### src/rtl/add_cnt_pkg.sv
// Shared types and helpers for the statistics-counter scheduler.
package add_cnt_pkg;

    typedef enum logic {
        ST_INIT = 1'b0,
        ST_RUN  = 1'b1
    } state_e;

    localparam int unsigned DEF_NUM_REQ      = 4;
    localparam int unsigned DEF_ADD_IN_WIDTH = 8;
    localparam int unsigned DEF_ADD_OT_WIDTH = 64;

    // Widest counter the zero-extension helper can serve.
    localparam int unsigned ZEXT_MAX = 128;

    function automatic logic [ZEXT_MAX-1:0] zext_inc(input logic [ZEXT_MAX-1:0] inc,
                                                     input int unsigned         in_w);
        logic [ZEXT_MAX-1:0] mask;
        mask = (in_w >= ZEXT_MAX) ? '1 : ((ZEXT_MAX'(1) << in_w) - ZEXT_MAX'(1));
        return inc & mask;
    endfunction

endpackage

### src/rtl/rr_arb.sv
// Round-robin arbiter: one-hot grant to the first requester at or after ptr,
// searching circularly; next_ptr points one past the winner.
module rr_arb #(
    parameter int unsigned N  = 4,
    parameter int unsigned PW = $clog2(N)
) (
    input  logic [N-1:0]  req,
    input  logic [PW-1:0] ptr,
    input  logic          en,
    output logic [N-1:0]  gnt,
    output logic [PW-1:0] next_ptr
);

    logic          found;
    logic [PW-1:0] idx;

    always_comb begin
        gnt      = '0;
        next_ptr = ptr;
        found    = 1'b0;
        idx      = '0;
        for (int k = 0; k < int'(N); k++) begin
            idx = PW'((int'(ptr) + k) % int'(N));
            if (en && !found && req[idx]) begin
                gnt[idx] = 1'b1;
                next_ptr = PW'((int'(idx) + 1) % int'(N));
                found    = 1'b1;
            end
        end
    end

endmodule

### src/rtl/add_cnt_sched.sv
// Shared statistics counters: round-robin serialised increments into one RMW
// adder, plus an indexed read / read-and-clear management port.
//
//   state   | meaning
//   --------+------------------------------------------------------------
//   ST_INIT | sweep writes one counter to zero per cycle, ports stalled
//   ST_RUN  | grants feed the adder stage, management reads accepted
module add_cnt_sched
    import add_cnt_pkg::*;
#(
    parameter int unsigned NUM_REQ      = DEF_NUM_REQ,
    parameter int unsigned ADD_IN_WIDTH = DEF_ADD_IN_WIDTH,
    parameter int unsigned ADD_OT_WIDTH = DEF_ADD_OT_WIDTH,
    parameter int unsigned IDX_WIDTH    = $clog2(NUM_REQ)
) (
    input  logic                            clk,
    input  logic                            rst_n,
    input  logic                            clr_all,
    input  logic [NUM_REQ-1:0]              req_vld,
    input  logic [NUM_REQ*ADD_IN_WIDTH-1:0] req_data,
    output logic [NUM_REQ-1:0]              req_rdy,
    input  logic                            rd_req,
    input  logic [IDX_WIDTH-1:0]            rd_idx,
    input  logic                            rd_clr,
    output logic                            rd_rdy,
    output logic                            rd_ack,
    output logic [ADD_OT_WIDTH-1:0]         rd_data,
    output logic                            init_busy
);

    state_e                  state_q, state_d;
    logic [IDX_WIDTH-1:0]    sweep_q, sweep_d;
    logic [IDX_WIDTH-1:0]    ptr_q, ptr_d;
    logic                    s1_vld_q, s1_vld_d;
    logic [IDX_WIDTH-1:0]    s1_idx_q, s1_idx_d;
    logic [ADD_IN_WIDTH-1:0] s1_data_q, s1_data_d;
    logic                    rd_pend_q, rd_pend_d;
    logic [IDX_WIDTH-1:0]    rd_idx_q, rd_idx_d;
    logic                    rd_clr_q, rd_clr_d;
    logic                    rd_ack_q, rd_ack_d;
    logic [ADD_OT_WIDTH-1:0] rd_data_q, rd_data_d;

    logic [ADD_OT_WIDTH-1:0] cnt_q [NUM_REQ];
    logic                    cnt_we;
    logic [IDX_WIDTH-1:0]    cnt_widx;
    logic [ADD_OT_WIDTH-1:0] cnt_wdata;

    logic                    rd_accept;
    logic                    arb_en;
    logic [NUM_REQ-1:0]      gnt;
    logic [IDX_WIDTH-1:0]    gnt_idx;
    logic [IDX_WIDTH-1:0]    arb_next_ptr;

    // The accept cycle carries no grant so the read slot finds stage 1 empty.
    assign rd_rdy    = (state_q == ST_RUN) && !rd_pend_q;
    assign rd_accept = rd_req && rd_rdy && !clr_all;
    assign arb_en    = (state_q == ST_RUN) && !clr_all && !rd_accept;

    rr_arb #(
        .N  (NUM_REQ),
        .PW (IDX_WIDTH)
    ) u_arb (
        .req      (req_vld),
        .ptr      (ptr_q),
        .en       (arb_en),
        .gnt      (gnt),
        .next_ptr (arb_next_ptr)
    );

    always_comb begin
        gnt_idx = '0;
        for (int i = 0; i < int'(NUM_REQ); i++) begin
            if (gnt[i]) gnt_idx = IDX_WIDTH'(i);
        end
    end

    assign req_rdy   = gnt;
    assign rd_ack    = rd_ack_q;
    assign rd_data   = rd_data_q;
    assign init_busy = (state_q == ST_INIT);

    always_comb begin
        state_d   = state_q;
        sweep_d   = sweep_q;
        ptr_d     = ptr_q;
        s1_vld_d  = 1'b0;
        s1_idx_d  = s1_idx_q;
        s1_data_d = s1_data_q;
        rd_pend_d = rd_pend_q;
        rd_idx_d  = rd_idx_q;
        rd_clr_d  = rd_clr_q;
        rd_ack_d  = 1'b0;
        rd_data_d = rd_data_q;
        cnt_we    = 1'b0;
        cnt_widx  = s1_idx_q;
        cnt_wdata = cnt_q[s1_idx_q]
                  + ADD_OT_WIDTH'(zext_inc(ZEXT_MAX'(s1_data_q), ADD_IN_WIDTH));

        case (state_q)
            ST_INIT: begin
                cnt_we    = 1'b1;
                cnt_widx  = sweep_q;
                cnt_wdata = '0;
                if (clr_all) begin
                    sweep_d = '0;
                end else if (sweep_q == IDX_WIDTH'(NUM_REQ - 1)) begin
                    sweep_d = '0;
                    state_d = ST_RUN;
                end else begin
                    sweep_d = sweep_q + 1'b1;
                end
            end
            ST_RUN: begin
                if (clr_all) begin
                    // Stage 1 is dropped; a pending read still gets its ack.
                    state_d = ST_INIT;
                    sweep_d = '0;
                    if (rd_pend_q) begin
                        rd_ack_d  = 1'b1;
                        rd_data_d = '0;
                        rd_pend_d = 1'b0;
                    end
                end else begin
                    cnt_we = s1_vld_q;
                    if (rd_pend_q) begin
                        rd_data_d = cnt_q[rd_idx_q];
                        rd_ack_d  = 1'b1;
                        rd_pend_d = 1'b0;
                        if (rd_clr_q) begin
                            cnt_we    = 1'b1;
                            cnt_widx  = rd_idx_q;
                            cnt_wdata = '0;
                        end
                    end
                    if (rd_accept) begin
                        rd_pend_d = 1'b1;
                        rd_idx_d  = rd_idx;
                        rd_clr_d  = rd_clr;
                    end
                    if (|gnt) begin
                        s1_vld_d  = 1'b1;
                        s1_idx_d  = gnt_idx;
                        s1_data_d = req_data[int'(gnt_idx)*ADD_IN_WIDTH +: ADD_IN_WIDTH];
                        ptr_d     = arb_next_ptr;
                    end
                end
            end
            default: state_d = ST_INIT;
        endcase
    end

    always_ff @(posedge clk) begin
        if (!rst_n) begin
            state_q   <= ST_INIT;
            sweep_q   <= '0;
            ptr_q     <= '0;
            s1_vld_q  <= 1'b0;
            s1_idx_q  <= '0;
            s1_data_q <= '0;
            rd_pend_q <= 1'b0;
            rd_idx_q  <= '0;
            rd_clr_q  <= 1'b0;
            rd_ack_q  <= 1'b0;
            rd_data_q <= '0;
        end else begin
            state_q   <= state_d;
            sweep_q   <= sweep_d;
            ptr_q     <= ptr_d;
            s1_vld_q  <= s1_vld_d;
            s1_idx_q  <= s1_idx_d;
            s1_data_q <= s1_data_d;
            rd_pend_q <= rd_pend_d;
            rd_idx_q  <= rd_idx_d;
            rd_clr_q  <= rd_clr_d;
            rd_ack_q  <= rd_ack_d;
            rd_data_q <= rd_data_d;
        end
    end

    // Counter bank has no reset; the init sweep zeroes it.
    always_ff @(posedge clk) begin
        if (rst_n && cnt_we) cnt_q[cnt_widx] <= cnt_wdata;
    end

endmodule
### config.mk
export PLATFORM = asap7
export DESIGN_NAME = add_cnt_sched
export DESIGN_NICKNAME = d
export VERILOG_FILES = /design/src/rtl/add_cnt_pkg.sv /design/src/rtl/rr_arb.sv /design/src/rtl/add_cnt_sched.sv
export SDC_FILE = /design/constraint.sdc
export NUM_CORES = 1
export LEC_CHECK = 0
export ABC_CLOCK_PERIOD_IN_PS = 1366
export BUFFER_PORTS_ARGS = -buffer_cell BUFx2_ASAP7_75t_R
export CAP_MARGIN = 10
export CORE_ASPECT_RATIO = 1.4
export CORE_MARGIN = 1.5
export CORE_UTILIZATION = 35
export CORNER = WC
export CTS_CLUSTER_SIZE = 10
export DETAILED_ROUTE_END_ITERATION = 6
export PLACE_DENSITY = 0.56
export RECOVER_POWER = 100
export SLEW_MARGIN = 10
export SYNTH_ARGS = -nofsm -noshare
export SYNTH_HDL_FRONTEND = slang
export SYNTH_SLANG_ARGS = --single-unit
### constraint.sdc
# times in ps, capacitances in fF
create_clock -name clk -period 1366 [get_ports clk]
set_clock_uncertainty 20 [all_clocks]
set_input_delay 204.9 -clock clk [delete_from_list [all_inputs] [get_ports clk]]
set_output_delay 204.9 -clock clk [all_outputs]
set_load 10 [all_outputs]
==> reports/metrics.cfg <==
[timing]
rsz0062_at_grt = no
hold_viol_final = 0
worst_slew_pin_slew_ps = 551
max_freq_ghz = 0.852
setup_viol = 0
fin_ws_ps = 193
tns_ps = 0
period_needed_ps = 1173
fin_crit_sh = 0.859
slew_viol_final = 300
slew_headroom = -0.722

[power]
combinationalPowerShare = 0.054
leakage_nw = 4590
seqPwrFrac = 0.468
power_density_nw_per_um2 = 1750
p_int_mw = 0.422
max-vdd-ir-drop_mv = 0.686
power_switching_mw = 0.113
swShare = 0.210
clock_power_share = 0.478

[die]
die_y_um = 37.5
rows = 127
die-width_um = 27.6
initial_core_util = 0.352
fp.coreArea_um2 = 843
io_pins = 114
dieArea_um2 = 1030

[clocking]
cts_tree = built
clock_tree.root_cell = BUFx8
clk_latency_ps = 134
cts_setup_buffers = 0
clk_pin_slew_ps = 16
postCtsHoldBufs = 0
cts_max_level = 2
cts_inserted_buffers = 40
cts_resized = 0
cts.sinks = 345
clk_path_buf_depth = 3

[synth]
yosysTopAreaCell = DFFHQNx1
ys_ff_latch = 345
syn_inst = 2488
yosys-top-cells-count = 345 x DFFHQNx1, 297 x NAND2x1, 286 x INVx1
syn_nets = 2531
yosysMostFrequentCell = DFFHQNx1
ys_warn_count = 1
synth_cell_types = 47
synth_flop_cell = DFFHQNx1
ys_seq_area_frac = 0.339
synth.area.top_cells = DFFHQNx1 34%, OA211x2 9.8%, NAND2x1 8.8%
syn_avg_cell_area_um2 = 0.119
ys_async_sr_fraction = 0
synth_top_cell_area_share = 0.339
netlist_area_um2 = 297

[global_route]
grtUsagem3 = 0.192
busiest_layer = M2
m4_usage = 0.0194
grt_pass1_vias = 19700
overflow = 0
grt_pass1_wl_mm = 11.4
track_usage = 0.0875
grt_max_degree = 81
use_m2 = 0.194

[detailed_routing]
drt_iter0_drc = 484
first_pass_iters = 4
post_drt_wl_per_cell_um = 2.88
route.vias.total = 21900
vias_per_cell = 8.12
drc = 0
ant_nets = 0
totalWireLength_mm = 7.77

[critical_path]
worst-r2r-cell-count = 11
worstPathArrival_ps = 1246
r2r-end = cnt_q[0][35]
crit_type = reg -> reg
cp_max_fo = 42
cp-end-kind = register
slowest_stage = DFFHQNx1
worstPathRequired_ps = 1438
ff2ff_setup_slack_ps = 193
crit_chain = INVx2 > BUFx2 > OA211x2 > OA222x2 > AND2x2 > AND5x1 > AO22x2 > BUFx2 > AND2x2 > AO21x1 > OAI22x1
cp-start-kind = register
critPathMaxStageDelay_ps = 231
cp-endpoint = cnt_q[0][35]

[worst_hold_path]
hp-class = reg -> reg

[placement]
gp_congestion = 0.565
dp_hpwl_mm = 4.92
dpl_cell_area_um2 = 296
port-buffer-count = 113
dp_slack_ps = 330
dp.cells = 2640

[final_layout]
diodes = 0
area_growth_syn_to_layout_pct = 4.14
postLayoutCellArea_um2 = 309
layout.nets = 2471
instances_no_fill = 2695
drive_gt1_frac = 0.348

[job]
drv_cap = 0

[status]
outcome = finished with violations
violations = slew limit

==> metal layers <==
| metal | share of wire | wire (um) |
|---|---|---|
| M2 | 0.38 | 2940 |
| M3 | 0.51 | 3990 |
| M4 | 0.086 | 667 |
| M5 | 0.021 | 165 |
| M6 | 0 | 0 |
| M7 | 0 | 0 |
==> worst min-delay path by stage <==
stage                       startpoint            to  slack [ps]  depth (start not counted)
after CTS                 cnt_q[3][33]  cnt_q[3][33]          57                          1
after global placement    cnt_q[3][33]  cnt_q[3][33]          56                          1
after detailed placement  cnt_q[3][33]  cnt_q[3][33]          57                          1
final                     cnt_q[2][32]  cnt_q[2][32]          58                          1
after floorplan           cnt_q[2][33]  cnt_q[2][33]          55                          1
after global routing      cnt_q[2][27]  cnt_q[2][27]          61                          1
==> worst max-delay path: cells and delay by family (launching register included) <==
kind            cells  cell delay [ps]
compound gates      5              357
buf+inv             3              382
flops               1              231
simple gates        3              125
==> final cells by class <==
class | instances | area (um2)
fillers | 3993 | 533
multi-input cells | 1609 | 164
flip-flops and latches | 345 | 101
clock buffers | 55 | 13.8
inverters | 288 | 12.7
repair buffers | 144 | 10.7
well taps | 254 | 7.41
==> per-stage QoR <==
stage          power, mW  utilization  hold WS (ps)
3_5_place_dp       0.288        0.351          57.3
3_3_place_gp       0.287        0.351          56.4
5_1_grt            0.553        0.367          60.9
6_report           0.540        0.367          57.6
2_1_floorplan      0.284            -          54.7
4_1_cts            0.543        0.368          57.4
==> registers in the layout, indices dropped and copies added, names as in the netlist, named ones only <==
signal,flops
cnt_q,256
ptr_q,2
rd_ack,1
rd_clr_q,1
rd_data,64
rd_idx_q,2
rd_pend_q,1
s1_data_q,8
s1_idx_q,2
s1_vld_q,1
state_q,1
sweep_q,2
==> kinds of logic after synthesis <==
logic type / synth area share
xor+xnor: 0.0109
compound gates: 0.316
simple gates: 0.225
buf+inv: 0.108
flops: 0.339
fa+ha+maj: 0.00177
==> power by group through the flow <==
stage | Clock (mW) | Sequential [mW] | Combinational, mW
detailed placement | 0 | 0.259 | 0.0292
finish | 0.258 | 0.253 | 0.0293
global route | 0.270 | 0.253 | 0.0306
global placement | 0 | 0.259 | 0.0289
CTS | 0.261 | 0.253 | 0.0293
floorplan | 0 | 0.258 | 0.0257
==> layout by cell type, fill, tap and decap left out, types with 38 or more instances in the layout <==
cell type and count:
AND2x2 131, INVx1 285, AO21x1 221, OA211x2 249, OAI22x1 43, OA21x2 177
NOR2x1 161, DFFHQNx1 343, OR2x2 38, AND3x1 52, BUFx2 149, NAND2x1 297
AO32x1 68
Note: power is estimated with default switching activity, not from simulation.
